`src/rtl/uart_tx_sequencer_if.sv`:
```
// uart_tx_sequencer_if: frame-request handshake between a producer (master) and the UART transmitter (slave)
// Signals: tx_valid (frame request), tx_ready (transmitter idle), tx_data (payload, LSB first),
//          parity_odd (1 = odd parity; present only with UART_TX_PARITY_EN)
interface uart_tx_sequencer_if #(
    parameter int DATA_BITS = 8
);
    logic                 tx_valid;
    logic                 tx_ready;
    logic [DATA_BITS-1:0] tx_data;
`ifdef UART_TX_PARITY_EN
    logic                 parity_odd;
    modport master (output tx_valid, tx_data, parity_odd, input tx_ready);
    modport slave  (input tx_valid, tx_data, parity_odd, output tx_ready);
`else
    modport master (output tx_valid, tx_data, input tx_ready);
    modport slave  (input tx_valid, tx_data, output tx_ready);
`endif
endinterface

```
`src/rtl/uart_tx_sequencer.sv`:
```
// uart_tx_sequencer: baud-tick paced UART frame serializer (start, DATA_BITS LSB first, optional parity, STOP_BITS stops)
// Ports: fsm_clk (clock), rst_n (async active-low reset), baud_tick (one-cycle bit-period strobe),
//        bus (uart_tx_sequencer_if.slave: tx_valid/tx_data/parity_odd in, registered tx_ready out),
//        txd (registered serial line, idle high), busy (not IDLE), done (one-cycle pulse at frame end)
// Optional parity bit and parity_odd input are compiled in with macro UART_TX_PARITY_EN.
module uart_tx_sequencer #(
    parameter int DATA_BITS = 8,
    parameter int STOP_BITS = 1
) (
    input  logic               fsm_clk,
    input  logic               rst_n,
    input  logic               baud_tick,
    uart_tx_sequencer_if.slave bus,
    output logic               txd,
    output logic               busy,
    output logic               done
);
    localparam int CW = $clog2(DATA_BITS);

    if (DATA_BITS < 5 || DATA_BITS > 9) begin : g_bad_data_bits
        $error("uart_tx_sequencer: DATA_BITS must be 5..9");
    end
    if (STOP_BITS < 1 || STOP_BITS > 2) begin : g_bad_stop_bits
        $error("uart_tx_sequencer: STOP_BITS must be 1..2");
    end

    typedef enum logic [2:0] {
        IDLE   = 3'd0,
        ARM    = 3'd1,
        START  = 3'd2,
        DATA   = 3'd3,
`ifdef UART_TX_PARITY_EN
        PARITY = 3'd4,
`endif
        STOP   = 3'd5
    } state_t;

    state_t               state, state_n;
    logic [CW-1:0]        bit_cnt, bit_cnt_n;
    logic                 stop_cnt, stop_cnt_n;
    logic [DATA_BITS-1:0] sh, sh_n;
    logic                 txd_n, done_n, ready_n, accept;
`ifdef UART_TX_PARITY_EN
    logic                 par, par_n;
`endif

    assign accept = bus.tx_valid && bus.tx_ready;
    assign busy   = state != IDLE;

    // Payload is latched into a shift register so later tx_data changes cannot reach the frame in flight.
    // The parity bit is resolved at acceptance, which fixes both the data and parity_odd used for it.
    always_comb begin
        state_n    = state;
        bit_cnt_n  = bit_cnt;
        stop_cnt_n = stop_cnt;
        sh_n       = sh;
        txd_n      = txd;
        done_n     = 1'b0;
`ifdef UART_TX_PARITY_EN
        par_n      = par;
`endif
        case (state)
            IDLE: begin
                txd_n = 1'b1;
                if (accept) begin
                    state_n = ARM;
                    sh_n    = bus.tx_data;
`ifdef UART_TX_PARITY_EN
                    par_n   = ^bus.tx_data ^ bus.parity_odd;
`endif
                end
            end
            ARM: if (baud_tick) begin
                state_n = START;
                txd_n   = 1'b0;
            end
            START: if (baud_tick) begin
                state_n   = DATA;
                txd_n     = sh[0];
                sh_n      = sh >> 1;
                bit_cnt_n = '0;
            end
            DATA: if (baud_tick) begin
                if (bit_cnt == CW'(DATA_BITS - 1)) begin
`ifdef UART_TX_PARITY_EN
                    state_n    = PARITY;
                    txd_n      = par;
`else
                    state_n    = STOP;
                    txd_n      = 1'b1;
                    stop_cnt_n = 1'b0;
`endif
                end else begin
                    bit_cnt_n = bit_cnt + 1'b1;
                    txd_n     = sh[0];
                    sh_n      = sh >> 1;
                end
            end
`ifdef UART_TX_PARITY_EN
            PARITY: if (baud_tick) begin
                state_n    = STOP;
                txd_n      = 1'b1;
                stop_cnt_n = 1'b0;
            end
`endif
            STOP: if (baud_tick) begin
                if (stop_cnt == 1'(STOP_BITS - 1)) begin
                    state_n = IDLE;
                    done_n  = 1'b1;
                end else begin
                    stop_cnt_n = stop_cnt + 1'b1;
                end
            end
            default: begin
                state_n = IDLE;
                txd_n   = 1'b1;
            end
        endcase
        // Registered ready tracks the next state, so it is high in the very cycle IDLE is entered.
        ready_n = state_n == IDLE;
    end

    always_ff @(posedge fsm_clk or negedge rst_n) begin
        if (!rst_n) begin
            state        <= IDLE;
            bit_cnt      <= '0;
            stop_cnt     <= 1'b0;
            sh           <= '0;
            txd          <= 1'b1;
            done         <= 1'b0;
            bus.tx_ready <= 1'b0;
`ifdef UART_TX_PARITY_EN
            par          <= 1'b0;
`endif
        end else begin
            state        <= state_n;
            bit_cnt      <= bit_cnt_n;
            stop_cnt     <= stop_cnt_n;
            sh           <= sh_n;
            txd          <= txd_n;
            done         <= done_n;
            bus.tx_ready <= ready_n;
`ifdef UART_TX_PARITY_EN
            par          <= par_n;
`endif
        end
    end
endmodule

```
`src/flat_wrapper.sv`:
```
// flat-port wrapper written by rule: the top's interface ports become plain ports
module uart_tx_sequencer_flat 
#(
    parameter int DATA_BITS = 8,
    parameter int STOP_BITS = 1
)
  (fsm_clk, rst_n, baud_tick, txd, busy, done, bus_tx_valid, bus_tx_data, bus_tx_ready);
  uart_tx_sequencer_if #(.DATA_BITS(DATA_BITS)) bus_i ();
  input  logic fsm_clk;
  input  logic rst_n;
  input  logic baud_tick;
  output logic txd;
  output logic busy;
  output logic done;
  input wire logic [$bits(bus_i.tx_valid)-1:0] bus_tx_valid;
  input wire logic [$bits(bus_i.tx_data)-1:0] bus_tx_data;
  output wire logic [$bits(bus_i.tx_ready)-1:0] bus_tx_ready;
  assign bus_i.tx_valid = bus_tx_valid;
  assign bus_i.tx_data = bus_tx_data;
  assign bus_tx_ready = bus_i.tx_ready;
  uart_tx_sequencer #(.DATA_BITS(DATA_BITS), .STOP_BITS(STOP_BITS)) u_core (.fsm_clk(fsm_clk), .rst_n(rst_n), .baud_tick(baud_tick), .bus(bus_i), .txd(txd), .busy(busy), .done(done));
endmodule
```
`config.mk`:
```
export PLATFORM = asap7
export DESIGN_NAME = uart_tx_sequencer_flat
export DESIGN_NICKNAME = d
export VERILOG_FILES = /design/src/rtl/uart_tx_sequencer_if.sv /design/src/rtl/uart_tx_sequencer.sv /design/src/flat_wrapper.sv
export SDC_FILE = /design/constraint.sdc
export NUM_CORES = 1
export LEC_CHECK = 0
export BUFFER_PORTS_ARGS = -buffer_cell BUFx3_ASAP7_75t_R
export CORE_UTILIZATION = 45
export CORNER = TC
export DETAILED_ROUTE_END_ITERATION = 7
export PLACE_DENSITY = 0.69
export REMOVE_ABC_BUFFERS = 1
export SYNTH_ARGS = -nofsm -noshare
export SYNTH_HDL_FRONTEND = slang
export SYNTH_SLANG_ARGS = --single-unit
```
`constraint.sdc`:
```
# times in ps, capacitances in fF
create_clock -name fsm_clk -period 290 [get_ports fsm_clk]
set_clock_uncertainty 15 [all_clocks]
set_input_delay 0 -clock fsm_clk [delete_from_list [all_inputs] [get_ports fsm_clk]]
set_output_delay 0 -clock fsm_clk [all_outputs]
set_load 5 [all_outputs]
```
# == Word-level counts from Yosys, hierarchy flattened ==
# Cells that the tools add are included.
# classes
n_bitwise,1
n_eq_ne,12
n_reduce_logical,11
add_sub_neg,2
mux,30
# ops
operator,count
$mux 8,4
$mux 3,10
$pmux 8 s3,1
$pmux 3 s5,1
$reduce_and 4->1,3
$mux 1,11
$ne 2x2->1 const B,5
$eq 3x2->1 const B,2
$eq 3x3->1 const B,2
$logic_not 3->1,2
$pmux 3 s2,1
$reduce_bool 3->1,2
$reduce_and 5->1,1
$ne 2x1->1 const B,2
$pmux 1 s4,1
$reduce_bool 2->1,2
$add 3x1->3 const B,1
$eq 3x1->1 const B,1
$pmux 1 s2,1
$add 1x1->1 const B,1
$logic_and 1x1->1,1
$not 1->1,1
# word_totals
in_bits,12
register_bits,18
word_cells,63
out_inout_bits,4

# == Depth between registers and ports, before layout ==
# Gate-level depths: netlist (run 1).
# logic_depth
depth_word,5
ltp_mapped,5
depth_no_buf,4

# == Worst setup path before layout (run 1) ==
# Ideal clock, no wire load.
# synth_path
path_kind,register to register
startpoint,register u_core.bit_cnt[0]
endpoint,register u_core.sh[0]
stages_incl_launch_ff,6
path_buffers,1
setup_ps,21.6
setup_slack_ps,18.1
t_required_ps,253.4
period_less_slack_ps,271.9
arrival_time_ps,235.4
path_cell_list,DFFASRHQNx1 OR3x1 OR4x1 BUFx6f NAND3x2 AO32x2
# synth_via
elab_chain_len,3
# synth_rtl
item,line_no,rtl
"start, declared",uart_tx_sequencer.sv:39,"logic [CW-1:0] bit_cnt, bit_cnt_n;"
"start signal, assigned",uart_tx_sequencer.sv:137,bit_cnt <= bit_cnt_n;
$eq 3x3->1,uart_tx_sequencer.sv:84,if (bit_cnt == CW'(DATA_BITS - 1)) begin
$ne 2x2->1 (no source line),--,
$reduce_and 5->1 (no source line),--,
"end signal, assigned",uart_tx_sequencer.sv:139,sh <= sh_n;
"end, declared",uart_tx_sequencer.sv:41,"logic [DATA_BITS-1:0] sh, sh_n;"
# Every way passes these cells.
# A chain may end at the register's enable or synchronous reset.

# == Worst setup path in the final report (run 1) ==
# layout_path
startpoint,register u_core.bit_cnt[1]
endpoint,register u_core.sh[7]
# Same word-level chain as after synthesis.

==> impl_results.md, run 1 <==
* Max_slew headroom at 76.04%
* Unrepaired setup endpoints after global routing: false
* R2R cell count at 5
* Critical Path AT at 291 ps
* Startpoint Class: register
* # IOs at 16
* Commonest non-fill, non-tap cells in the layout: BUFx2, BUFx3, DFFASRHQNx1, TIEHIx1, INVx1
* DP HPWL at 202.8 µm
* Chip Width at 7.545 µm
* Worst-Margin Slew at 76.68 ps
* M4 Track Usage GR at 2.085%
* Yosys cell types at 25
* Clock sinks at 17
* Layout Area Growth over Synthesis at 40.26%
* Mapped cell area at 13.84 µm²
* Setup tns final at 0 ps
* Leakage at 12.86 nW
* Row count at 20
* Commonest non-fill, non-tap cell in the layout: BUFx2
* Global route hottest layer: M2
* Max Clock Freq at 3627 MHz
* Routed WL at 282 µm
* Die height at 7.545 µm
* Max-slew violations at 0
* Seq/Total Area, Yosys at 46.58%
* PnR worst setup slack at 14.32 ps
* Total number of vias at 1156
* Post-cts sizing count at 0
* CP max FO at 6
* Max clock buf depth at 2
* Mean post-synth cell area at 0.1488 µm²
* Fin nets at 169
* Core area at 29.74 µm²
* Final Util at 65.25%
* M2 Use GR at 14.40%
* Yosys reg bits at 17
* Skew-Pair Late Insertion Delay at 44 ps
* Vias in the first global route at 1164
* Largest net degree at the start of global routing at 18
* Placement Setup Slack at 20.96 ps
* GR Layer Usage M3 at 13.14%
* Critical Path RT at 306 ps
* CTS tree: done
* Clock slew at reported path FFs at 31 ps
* Final period util at 95.06%
* Worst Setup SP: u_core.bit_cnt[1]
* Hold/Removal Path Class: input port to asynchronous set/reset pin
* Cells after Synth at 93
* Worst R2R End: u_core.sh[7]
* Die ar. at 56.93 µm²
* Num CTS Buffers at 3
* Diode count at 0
* Final Wtd Congestion at 0.4838
* ANT nets after route at 0
* Clock root cell: BUFx2
* Min cycle time layout at 275.7 ps
* DR vias/cell at 5.898
* Grt ovf at 0
* Cell Pwr Density at 19990 nW/µm²
* Setup crit end kind: register
* Final hold slack at 4.326 ps
* DR WL/cell at 1.439 µm
* Layout cell share with drive strength beyond 1 at 46.15%
* Peak supply drop at 9599 µV
* 1st-pass router iterations at 3
* Outcome: finished, final reports clean
* H-tree levels at 1
* GRT Util Overall at 6.556%
* Top FF cell, synth: DFFASRHQNx1
* Fin. Hold Viols at 0
* Worst setup path class: register to register
* Starting Density at 46.52%
* Synth warnings at 1
* # setup viols final at 0
* Drt drc at 0
* R2R setup slack at 14 ps
* Async set-reset flop share out of synthesis at 100.0%
* Reg-to-Reg Start: u_core.bit_cnt[1]
* PortBufs at 15
* First-pass GRT wire length at 492 µm
* Initial DRC Count at 37
* Max Cap Violations at 0
-- worst max-delay path by stage --
stage              endpoint  cells after the start
2_1_floorplan  u_core.sh[0]                      4
3_3_place_gp   u_core.sh[5]                      4
3_5_place_dp   u_core.sh[4]                      4
4_1_cts        u_core.sh[7]                      5
5_1_grt        u_core.sh[7]                      5
6_report       u_core.sh[7]                      5
-- metrics by stage --
step           cells  instance area (µm²)  power [mW]
6_report         196                19.41      0.3879
5_1_grt          196                19.41      0.4023
4_1_cts          195                19.32      0.3873
3_5_place_dp     168                17.35      0.3443
3_3_place_gp     168                17.35      0.3410
2_1_floorplan    105                14.17      0.2938
-- synth_stat cells (2+ instances only) --
master,number,area share [%]
AOI22x1,6,6.3
AO32x2,3,2.8
AND3x1,4,2.5
OR4x1,2,1.5
OA211x2,9,7.6
OR3x1,3,1.9
AO32x1,2,1.7
OA21x2,2,1.5
DFFASRHQNx1,17,47
AOI21x1,2,1.7
OAI21x1,5,4.2
AND4x1,2,1.5
BUFx2,3,1.6
NOR2x1,2,1.3
NAND2x1,2,1.3
OR2x2,2,1.3
AND2x2,2,1.3
INVx1,13,4.1
AO21x1,6,3.8
-- per-layer routing --
layer  share of wire, %  vias up  routed length (µm)
M1                    -      446                   -
M2                   36      643                 102
M3                   52       54                 148
M4                  7.1       13                  20
M5                  3.9        0                  11
M6                    0        0                   0
M7                    0        -                   0
-- final cells by class --
type	instances	area, µm²
Timing Repair Buffer	47	3.776
Inverter	14	0.6269
Sequential cell	17	6.444
Tap cell	40	1.166
Tie cell	17	0.7436
Clock buffer	4	0.2916
Fill cell	166	10.34
Multi-Input combinational cell	57	6.357
-- flip-flops by register name (all words and copies together) (netlist names) --
name and count:
u_core.done 1, u_core.bus.tx_ready 1, u_core.sh 8, u_core.bit_cnt 3, u_core.state 3, u_core.txd 1
-- repair_timing --
| action | CTS | global route |
|---|---|---|
| endpoints found under the setup margin | 0 | 1 |
| hold buffers | 23 | 0 |
| hold endpoints to repair | 30 | 0 |
| setup buffers | 0 | 1 |
-- critical path, stage by stage, from the launching register on --
cell	delay, ps
DFFASRHQNx1	72
OR3x1	38
OR4x1	61
NAND3x2	25
AO32x2	32
BUFx2	18
-- power by group --
| part | leakage (nW) | switching [mW] | total (mW) | internal, mW |
|---|---|---|---|---|
| combinational | 9.66 | 0.110 | 0.216 | 0.106 |
| sequential | 2.93 | 0.0242 | 0.136 | 0.112 |
| clock | 0.273 | 0.0220 | 0.0361 | 0.0141 |
| total | 12.9 | 0.156 | 0.388 | 0.232 |
-- cells by family after synthesis --
logic type | share of synthesized area (%)
DFF | 46.58
buffers and inverters | 7.165
AOI/OAI and AO/OA | 30.66
and+or+nand+nor | 15.28
other | 0.3161
Note: power is estimated with default switching activity, not from simulation.
==> inputs of run 2 (changes only) <==
--- a/config.mk
+++ b/config.mk
@@ -5,11 +5,12 @@
 export SDC_FILE = /design/constraint.sdc
 export NUM_CORES = 1
 export LEC_CHECK = 0
+export ABC_AREA = 1
 export BUFFER_PORTS_ARGS = -buffer_cell BUFx3_ASAP7_75t_R
 export CORE_UTILIZATION = 45
 export CORNER = TC
 export DETAILED_ROUTE_END_ITERATION = 7
-export PLACE_DENSITY = 0.69
+export PLACE_DENSITY = 0.68
 export REMOVE_ABC_BUFFERS = 1
 export SYNTH_ARGS = -nofsm -noshare
 export SYNTH_HDL_FRONTEND = slang
==> run 2 against run 1 <==
  * Register-to-register slack barely moved
  * Largest cell class is now multi-input combinational cells
  * Critical endpoint is now u_core.sh[4]
  * Utilization fell by 3.6 points
  * Largest power group unchanged
  * First-iteration DRC count fell by 30%
  * Sequential share of layout area fell by 6.8 points
  * Final cell count rose by 24%
  * Sequential power fell by 6%
  * Routed wire length rose by 14%
==> impl_results.md, run 2 <==
* M4 Track Usage GR at 1.861% (was 2.085%)
* Initial DRC Count at 26 (was 37)
* Largest delay share family, worst path: buffers and inverters (was simple AND/OR/NAND/NOR gates)
* Design Area, Final at 24.41 µm² (was 19.41 µm²)
* # setup viols final at 0 (unchanged)
* Post-synth top cells: OAI21x1, DFFASRHQNx1, INVx1 (was DFFASRHQNx1, INVx1, OA211x2)
* Chip Width at 8.414 µm (was 7.545 µm)
* Slowest CP cell: DFFASRHQNx1 (unchanged)
* Commonest non-fill, non-tap cells in the layout: OAI21x1, BUFx2, BUFx3 (was BUFx2, BUFx3, DFFASRHQNx1, TIEHIx1, INVx1)
* GR Layer Usage M3 at 12.46% (was 13.14%)
* Final Wtd Congestion at 0.4777 (was 0.4838)
* Max reg flops at 8 (unchanged)
* Yosys cell types at 25 (unchanged)
* Worst Setup SP: u_core.state[2] (was u_core.bit_cnt[1])
* Die height at 8.414 µm (was 7.545 µm)
* Setup crit end kind: register (unchanged)
* Worst setup path class: register to register (unchanged)
* R2R setup slack at 14 ps (about the same)
* Final hold slack at 4.152 ps (was 4.326 ps)
* Max-slew violations at 0 (unchanged)
* PortBufs at 15 (unchanged)
* Synth warnings at 1 (unchanged)
* Power, Total at 455.7 µW (was 387.9 µW)
* Clock sinks at 17 (unchanged)
* Placement Setup Slack at 7.411 ps (was 20.96 ps)
* Row count at 23 (was 20)
* Outcome: finished, final reports clean (unchanged)
* Max clock buf depth at 2 (unchanged)
* Mapped cell area at 18.52 µm² (was 13.84 µm²)
* Crit path buffers/inverters at 3 (was 1)
* Layout cell share with drive strength beyond 1 at 39.09% (was 46.15%)
* Diode count at 0 (unchanged)
* Placement Cell Area at 21.68 µm² (was 17.35 µm²)
* Mean post-synth cell area at 0.1414 µm² (was 0.1488 µm²)
* Grt ovf at 0 (unchanged)
* Max Clock Freq at 3624 MHz (was 3627 MHz)
* Max Cap Violations at 0 (unchanged)
* Critical Path RT at 315 ps (was 306 ps)
* Hold/Removal Path Class: input port to asynchronous set/reset pin (unchanged)
* Largest net degree at the start of global routing at 18 (unchanged)
* Layout Area Growth over Synthesis at 31.81% (was 40.26%)
* Clock root cell: BUFx2 (unchanged)
* Drt drc at 0 (unchanged)
* PnR worst setup slack at 14.09 ps (was 14.32 ps)
* Unrepaired setup endpoints after global routing: false (unchanged)
* CTS tree: done (unchanged)
* DR vias/cell at 5.449 (was 5.898)
* Fin. Hold Viols at 0 (unchanged)
* M2 Use GR at 14.47% (was 14.40%)
* Num CTS Buffers at 3 (unchanged)
* Most common cell in the synthesized netlist: OAI21x1 (was DFFASRHQNx1)
* Routed WL at 322 µm (was 282 µm)
* Cell Pwr Density at 18670 nW/µm² (was 19990 nW/µm²)
* Cell taking the most area after synthesis: DFFASRHQNx1 (unchanged)
* Crit path depth at 7 (was 5)
* DP HPWL at 247.9 µm (was 202.8 µm)
* Commonest non-fill, non-tap cell in the layout: OAI21x1 (was BUFx2)
* Min cycle time layout at 275.9 ps (was 275.7 ps)
* Fillers at 232 (was 166)
* Top post-synthesis cells by area: DFFASRHQNx1, OAI21x1, NAND3x1 (was DFFASRHQNx1, OA211x2, AOI22x1)
* Skew-Pair Late Insertion Delay at 45 ps (was 44 ps)
* Vias in the first global route at 1302 (was 1164)
* Die ar. at 70.80 µm² (was 56.93 µm²)
* Yosys reg bits at 17 (unchanged)
* Slowest cell delay on critical path at 76 ps (was 72 ps)
* Reg-to-Reg Start: u_core.state[2] (was u_core.bit_cnt[1])
* Leakage at 16.09 nW (was 12.86 nW)
* Core area at 39.57 µm² (was 29.74 µm²)
* Top FF cell, synth: DFFASRHQNx1 (unchanged)
* Final Util at 61.68% (was 65.25%)
* Fin nets at 210 (was 169)
* Cells after Synth at 131 (was 93)
* Clock slew at reported path FFs at 30 ps (was 31 ps)
* Worst-Margin Slew at 88.98 ps (was 76.68 ps)
* CP max FO at 12 (was 6)
* Seq/Total Area, Yosys at 34.80% (was 46.58%)
* R2R cell count at 7 (was 5)
* DR WL/cell at 1.325 µm (was 1.439 µm)
* Final period util at 95.14% (was 95.06%)
* H-tree levels at 1 (unchanged)
* GRT Util Overall at 6.318% (was 6.556%)
* Starting Density at 46.80% (was 46.52%)
* Global route hottest layer: M2 (unchanged)
* Top cell type's share of synthesized area at 34.80% (was 46.58%)
* End point of the critical path: u_core.sh[4] (was u_core.sh[7])
* # IOs at 16 (unchanged)
* First-pass GRT wire length at 560 µm (was 492 µm)
* Top reg by flops: u_core.sh (unchanged)
* Peak supply drop at 5181 µV (was 9599 µV)
* ANT nets after route at 0 (unchanged)
* 1st-pass router iterations at 2 (was 3)
* Startpoint Class: register (unchanged)
* Worst R2R End: u_core.sh[4] (was u_core.sh[7])
* Total number of vias at 1324 (was 1156)
* Crit-path cells: INVx4 > NOR2x2 > INVx5 > OAI21x1 > BUFx3 > NAND3x1 > NAND2x2 (was OR3x1 > OR4x1 > NAND3x2 > AO32x2 > BUFx2)
* Async set-reset flop share out of synthesis at 100.0% (unchanged)
* Critical Path AT at 301 ps (was 291 ps)
* Max_slew headroom at 72.19% (was 76.04%)
* Largest regs: u_core.sh (8), u_core.bit_cnt (3), u_core.state (3) (unchanged)
[run 2: cells by family after synthesis]
family          synth area share [%]
flops                          34.80
compound gates                 25.43
xor+xnor                      0.8661
other cells                   0.2362
buf+inv                        10.08
simple gates                   28.58
[run 2: timing repair]
| action | 4_1_cts | 5_1_grt |
|---|---|---|
| endpoints found under the setup margin | 0 | 8 |
| endpoints found under the hold margin | 33 | 0 |
| gates resized for setup | 0 | 2 |
| setup buffers | 0 | 5 |
| hold buffers | 27 | 0 |
[run 2: area by class of cell]
type                    count  area, µm²  area share [%]
well taps                  46      1.341           5.496
repair buffers             55      4.418           18.10
inverters                  20      1.006           4.122
multi-input cells          84      10.16           41.64
clock buffers               4     0.2916           1.195
tie cells                  17     0.7436           3.047
flip-flops and latches     17      6.444           26.40
[run 2: through the flow]
step | setup TNS (ps) | std cells
floorplan | -685.5 | 138
global placement | 0 | 207
detailed placement | 0 | 207
CTS | 0 | 238
global route | 0 | 243
finish | 0 | 243
[run 2: per-layer routing]
layer / wire length [µm] / vias to the layer above
M7: 0 / -
M6: 0 / 0
M5: 11 / 0
M4: 26 / 13
M3: 162 / 55
M2: 120 / 720
M1: - / 536
[run 2: power by group]
part,switching (mW),internal [mW],leakage [nW]
Clock,0.0216,0.0141,0.273
Combinational,0.181,0.111,13.0
Sequential,0.0235,0.104,2.81
[run 2: worst min-delay path by stage]
stage | startpoint | endpoint | slack (ps) | cells past startpoint
finish | rst_n | u_core.state[2] | 4 | 5
global route | rst_n | u_core.sh[3] | 5 | 5
CTS | rst_n | u_core.done | 3 | 5
detailed placement | rst_n | u_core.sh[3] | -10 | 1
global placement | rst_n | u_core.sh[3] | -10 | 1
floorplan | rst_n | u_core.txd | -42 | 0
[run 2: worst reg2reg max path: cells and delay by family (launching register included)]
family,cells,stage delay (ps)
AO/OA/AOI/OAI,1,26
buffers and inverters,3,84
flip-flops,1,76
AND/OR/NAND/NOR,3,70
==> inputs of run 3 (changes only) <==
--- a/config.mk
+++ b/config.mk
@@ -11,6 +11,7 @@
 export CORNER = TC
 export DETAILED_ROUTE_END_ITERATION = 7
 export PLACE_DENSITY = 0.68
+export RECOVER_POWER = 25
 export REMOVE_ABC_BUFFERS = 1
 export SYNTH_ARGS = -nofsm -noshare
 export SYNTH_HDL_FRONTEND = slang
==> run 3 against run 2 <==
  * Largest power group unchanged
  * Worst setup slack is the same
  * Design area is essentially flat
  * Largest cell class unchanged
  * Via count is the same
  * First-iteration DRC count is the same
==> impl_results.md, run 3 (synthesis results as in run 2) <==
* Outcome: finished, final reports clean (unchanged)
* DR vias/cell at 5.449 (unchanged)
* Worst setup path class: register to register (unchanged)
* PortBufs at 15 (unchanged)
* Critical Path AT at 301 ps (about the same)
* H-tree levels at 1 (unchanged)
* Vias in the first global route at 1302 (unchanged)
* Final period util at 95.14% (unchanged)
* Starting Density at 46.80% (unchanged)
* Grt ovf at 0 (unchanged)
* PnR worst setup slack at 14.09 ps (unchanged)
* Power, Total at 455.6 µW (was 455.7 µW)
* GRT Util Overall at 6.318% (unchanged)
* Hold/Removal Path Class: input port to asynchronous set/reset pin (unchanged)
* Final hold slack at 5.297 ps (was 4.152 ps)
* Layout cell share with drive strength beyond 1 at 39.09% (unchanged)
* Clock sinks at 17 (unchanged)
* Routed WL at 322 µm (unchanged)
* Sw power at 226.1 µW (about the same)
* Total number of vias at 1324 (unchanged)
* Die ar. at 70.80 µm² (unchanged)
* Crit path buffers/inverters at 3 (unchanged)
* Final Wtd Congestion at 0.4777 (unchanged)
* Largest delay share family, worst path: buffers and inverters (unchanged)
* Setup crit end kind: register (unchanged)
* Initial DRC Count at 26 (unchanged)
* DP HPWL at 247.9 µm (unchanged)
* 1st-pass router iterations at 2 (unchanged)
* Placement Setup Slack at 7.411 ps (unchanged)
* Peak supply drop at 5181 µV (about the same)
* # setup viols final at 0 (unchanged)
* Crit-path cells: INVx4 > NOR2x2 > INVx5 > OAI21x1 > BUFx3 > NAND3x1 > NAND2x2 (unchanged)
* Fin nets at 210 (unchanged)
* Diode count at 0 (unchanged)
* Largest regs: u_core.sh (8), u_core.bit_cnt (3), u_core.state (3) (unchanged)
* Final Util at 61.64% (was 61.68%)
* Slowest cell delay on critical path at 76 ps (about the same)
* Row count at 23 (unchanged)
* Fin. Hold Viols at 0 (unchanged)
* Max Cap Violations at 0 (unchanged)
* Worst-Margin Slew at 88.98 ps (unchanged)
* Largest net degree at the start of global routing at 18 (unchanged)
* Chip Width at 8.414 µm (unchanged)
* Max_slew headroom at 72.19% (unchanged)
* Top reg by flops: u_core.sh (unchanged)
* Unrepaired setup endpoints after global routing: false (unchanged)
* Startpoint Class: register (unchanged)
* Cell-internal power at 229.5 µW (about the same)
* Leakage at 16.06 nW (was 16.09 nW)
* Comb pwr share at 64.1% (was 64.2%)
* Skew-Pair Late Insertion Delay at 45 ps (about the same)
* DR WL/cell at 1.325 µm (unchanged)
* Layout Area Growth over Synthesis at 31.73% (was 31.81%)
* Critical Path RT at 315 ps (about the same)
* Min cycle time layout at 275.9 ps (unchanged)
* Setup tns final at 0 ps (unchanged)
* Core area at 39.57 µm² (unchanged)
* Clk pwr share at 7.8% (about the same)
* Max Clock Freq at 3624 MHz (unchanged)
* # IOs at 16 (unchanged)
* Sw Share at 49.63% (was 49.62%)
* Clock slew at reported path FFs at 30 ps (about the same)
* Max clock buf depth at 2 (unchanged)
* ANT nets after route at 0 (unchanged)
* Max reg flops at 8 (unchanged)
* Cell Pwr Density at 18680 nW/µm² (was 18670 nW/µm²)
* First-pass GRT wire length at 560 µm (unchanged)
* Slowest CP cell: DFFASRHQNx1 (unchanged)
* Commonest non-fill, non-tap cells in the layout: OAI21x1, BUFx2, BUFx3 (unchanged)
* CP max FO at 12 (unchanged)
* Drt drc at 0 (unchanged)
* Clock root cell: BUFx2 (unchanged)
* Power share of the sequential group at 28.0% (about the same)
* R2R setup slack at 14 ps (about the same)
* Max-slew violations at 0 (unchanged)
* Num CTS Buffers at 3 (unchanged)
* Die height at 8.414 µm (unchanged)
* CTS tree: done (unchanged)
[run 3: final cells by class]
| type | count | area [µm²] |
|---|---|---|
| Tap cell | 46 | 1.341 |
| Fill cell | 232 | 15.18 |
| Inverter | 20 | 1.006 |
| Clock buffer | 4 | 0.2916 |
| Timing Repair Buffer | 55 | 4.403 |
| Tie cell | 17 | 0.7436 |
| Multi-Input combinational cell | 84 | 10.16 |
| Sequential cell | 17 | 6.444 |
[run 3: power by group through the flow]
stage	clock, mW	sequential, mW	combinational, mW
after floorplan	0	0.141	0.212
after global placement	0	0.130	0.271
after CTS	0.0369	0.128	0.282
final	0.0357	0.128	0.292
after detailed placement	0	0.130	0.275
after global routing	0.0387	0.130	0.306
[run 3: worst paths after layout]
check                                startpoint               to  depth (start not counted)
worst max-delay path            u_core.state[2]     u_core.sh[4]                          7
worst min-delay path                      rst_n  u_core.state[2]                          5
worst max register to register  u_core.state[2]     u_core.sh[4]                          7
worst min register to register       u_core.txd       u_core.txd                          1
max in group asynchronous                 rst_n       u_core.txd                          5
min in group fsm_clk             bus_tx_data[2]     u_core.sh[2]                          7
[run 3: per-stage QoR]
stage               instances  area (µm²)
floorplan                 138       18.33
global placement          207       21.68
detailed placement        207       21.68
CTS                       238       23.94
global route              243       24.39
finish                    243       24.39
[run 3: worst min-delay path, cell delays in order]
cell,delay [ps]
BUFx2,13
BUFx2,15
BUFx2,15
BUFx2,16
BUFx2,42
[run 3: per-layer routing]
metal | vias up | wire length, µm | global-route usage [%]
M4 | 13 | 26 | 1.861
M5 | 0 | 11 | 2.079
M2 | 720 | 120 | 14.47
M6 | 0 | 0 | 0
M7 | - | 0 | 0
M3 | 55 | 162 | 12.46
M1 | 536 | - | -
[run 3: timing repair]
action,4_1_cts,5_1_grt
endpoints found under the setup margin,0,8
hold endpoints to repair,33,0
gates resized for setup,0,2
hold buffers,27,0
setup buffers,0,5
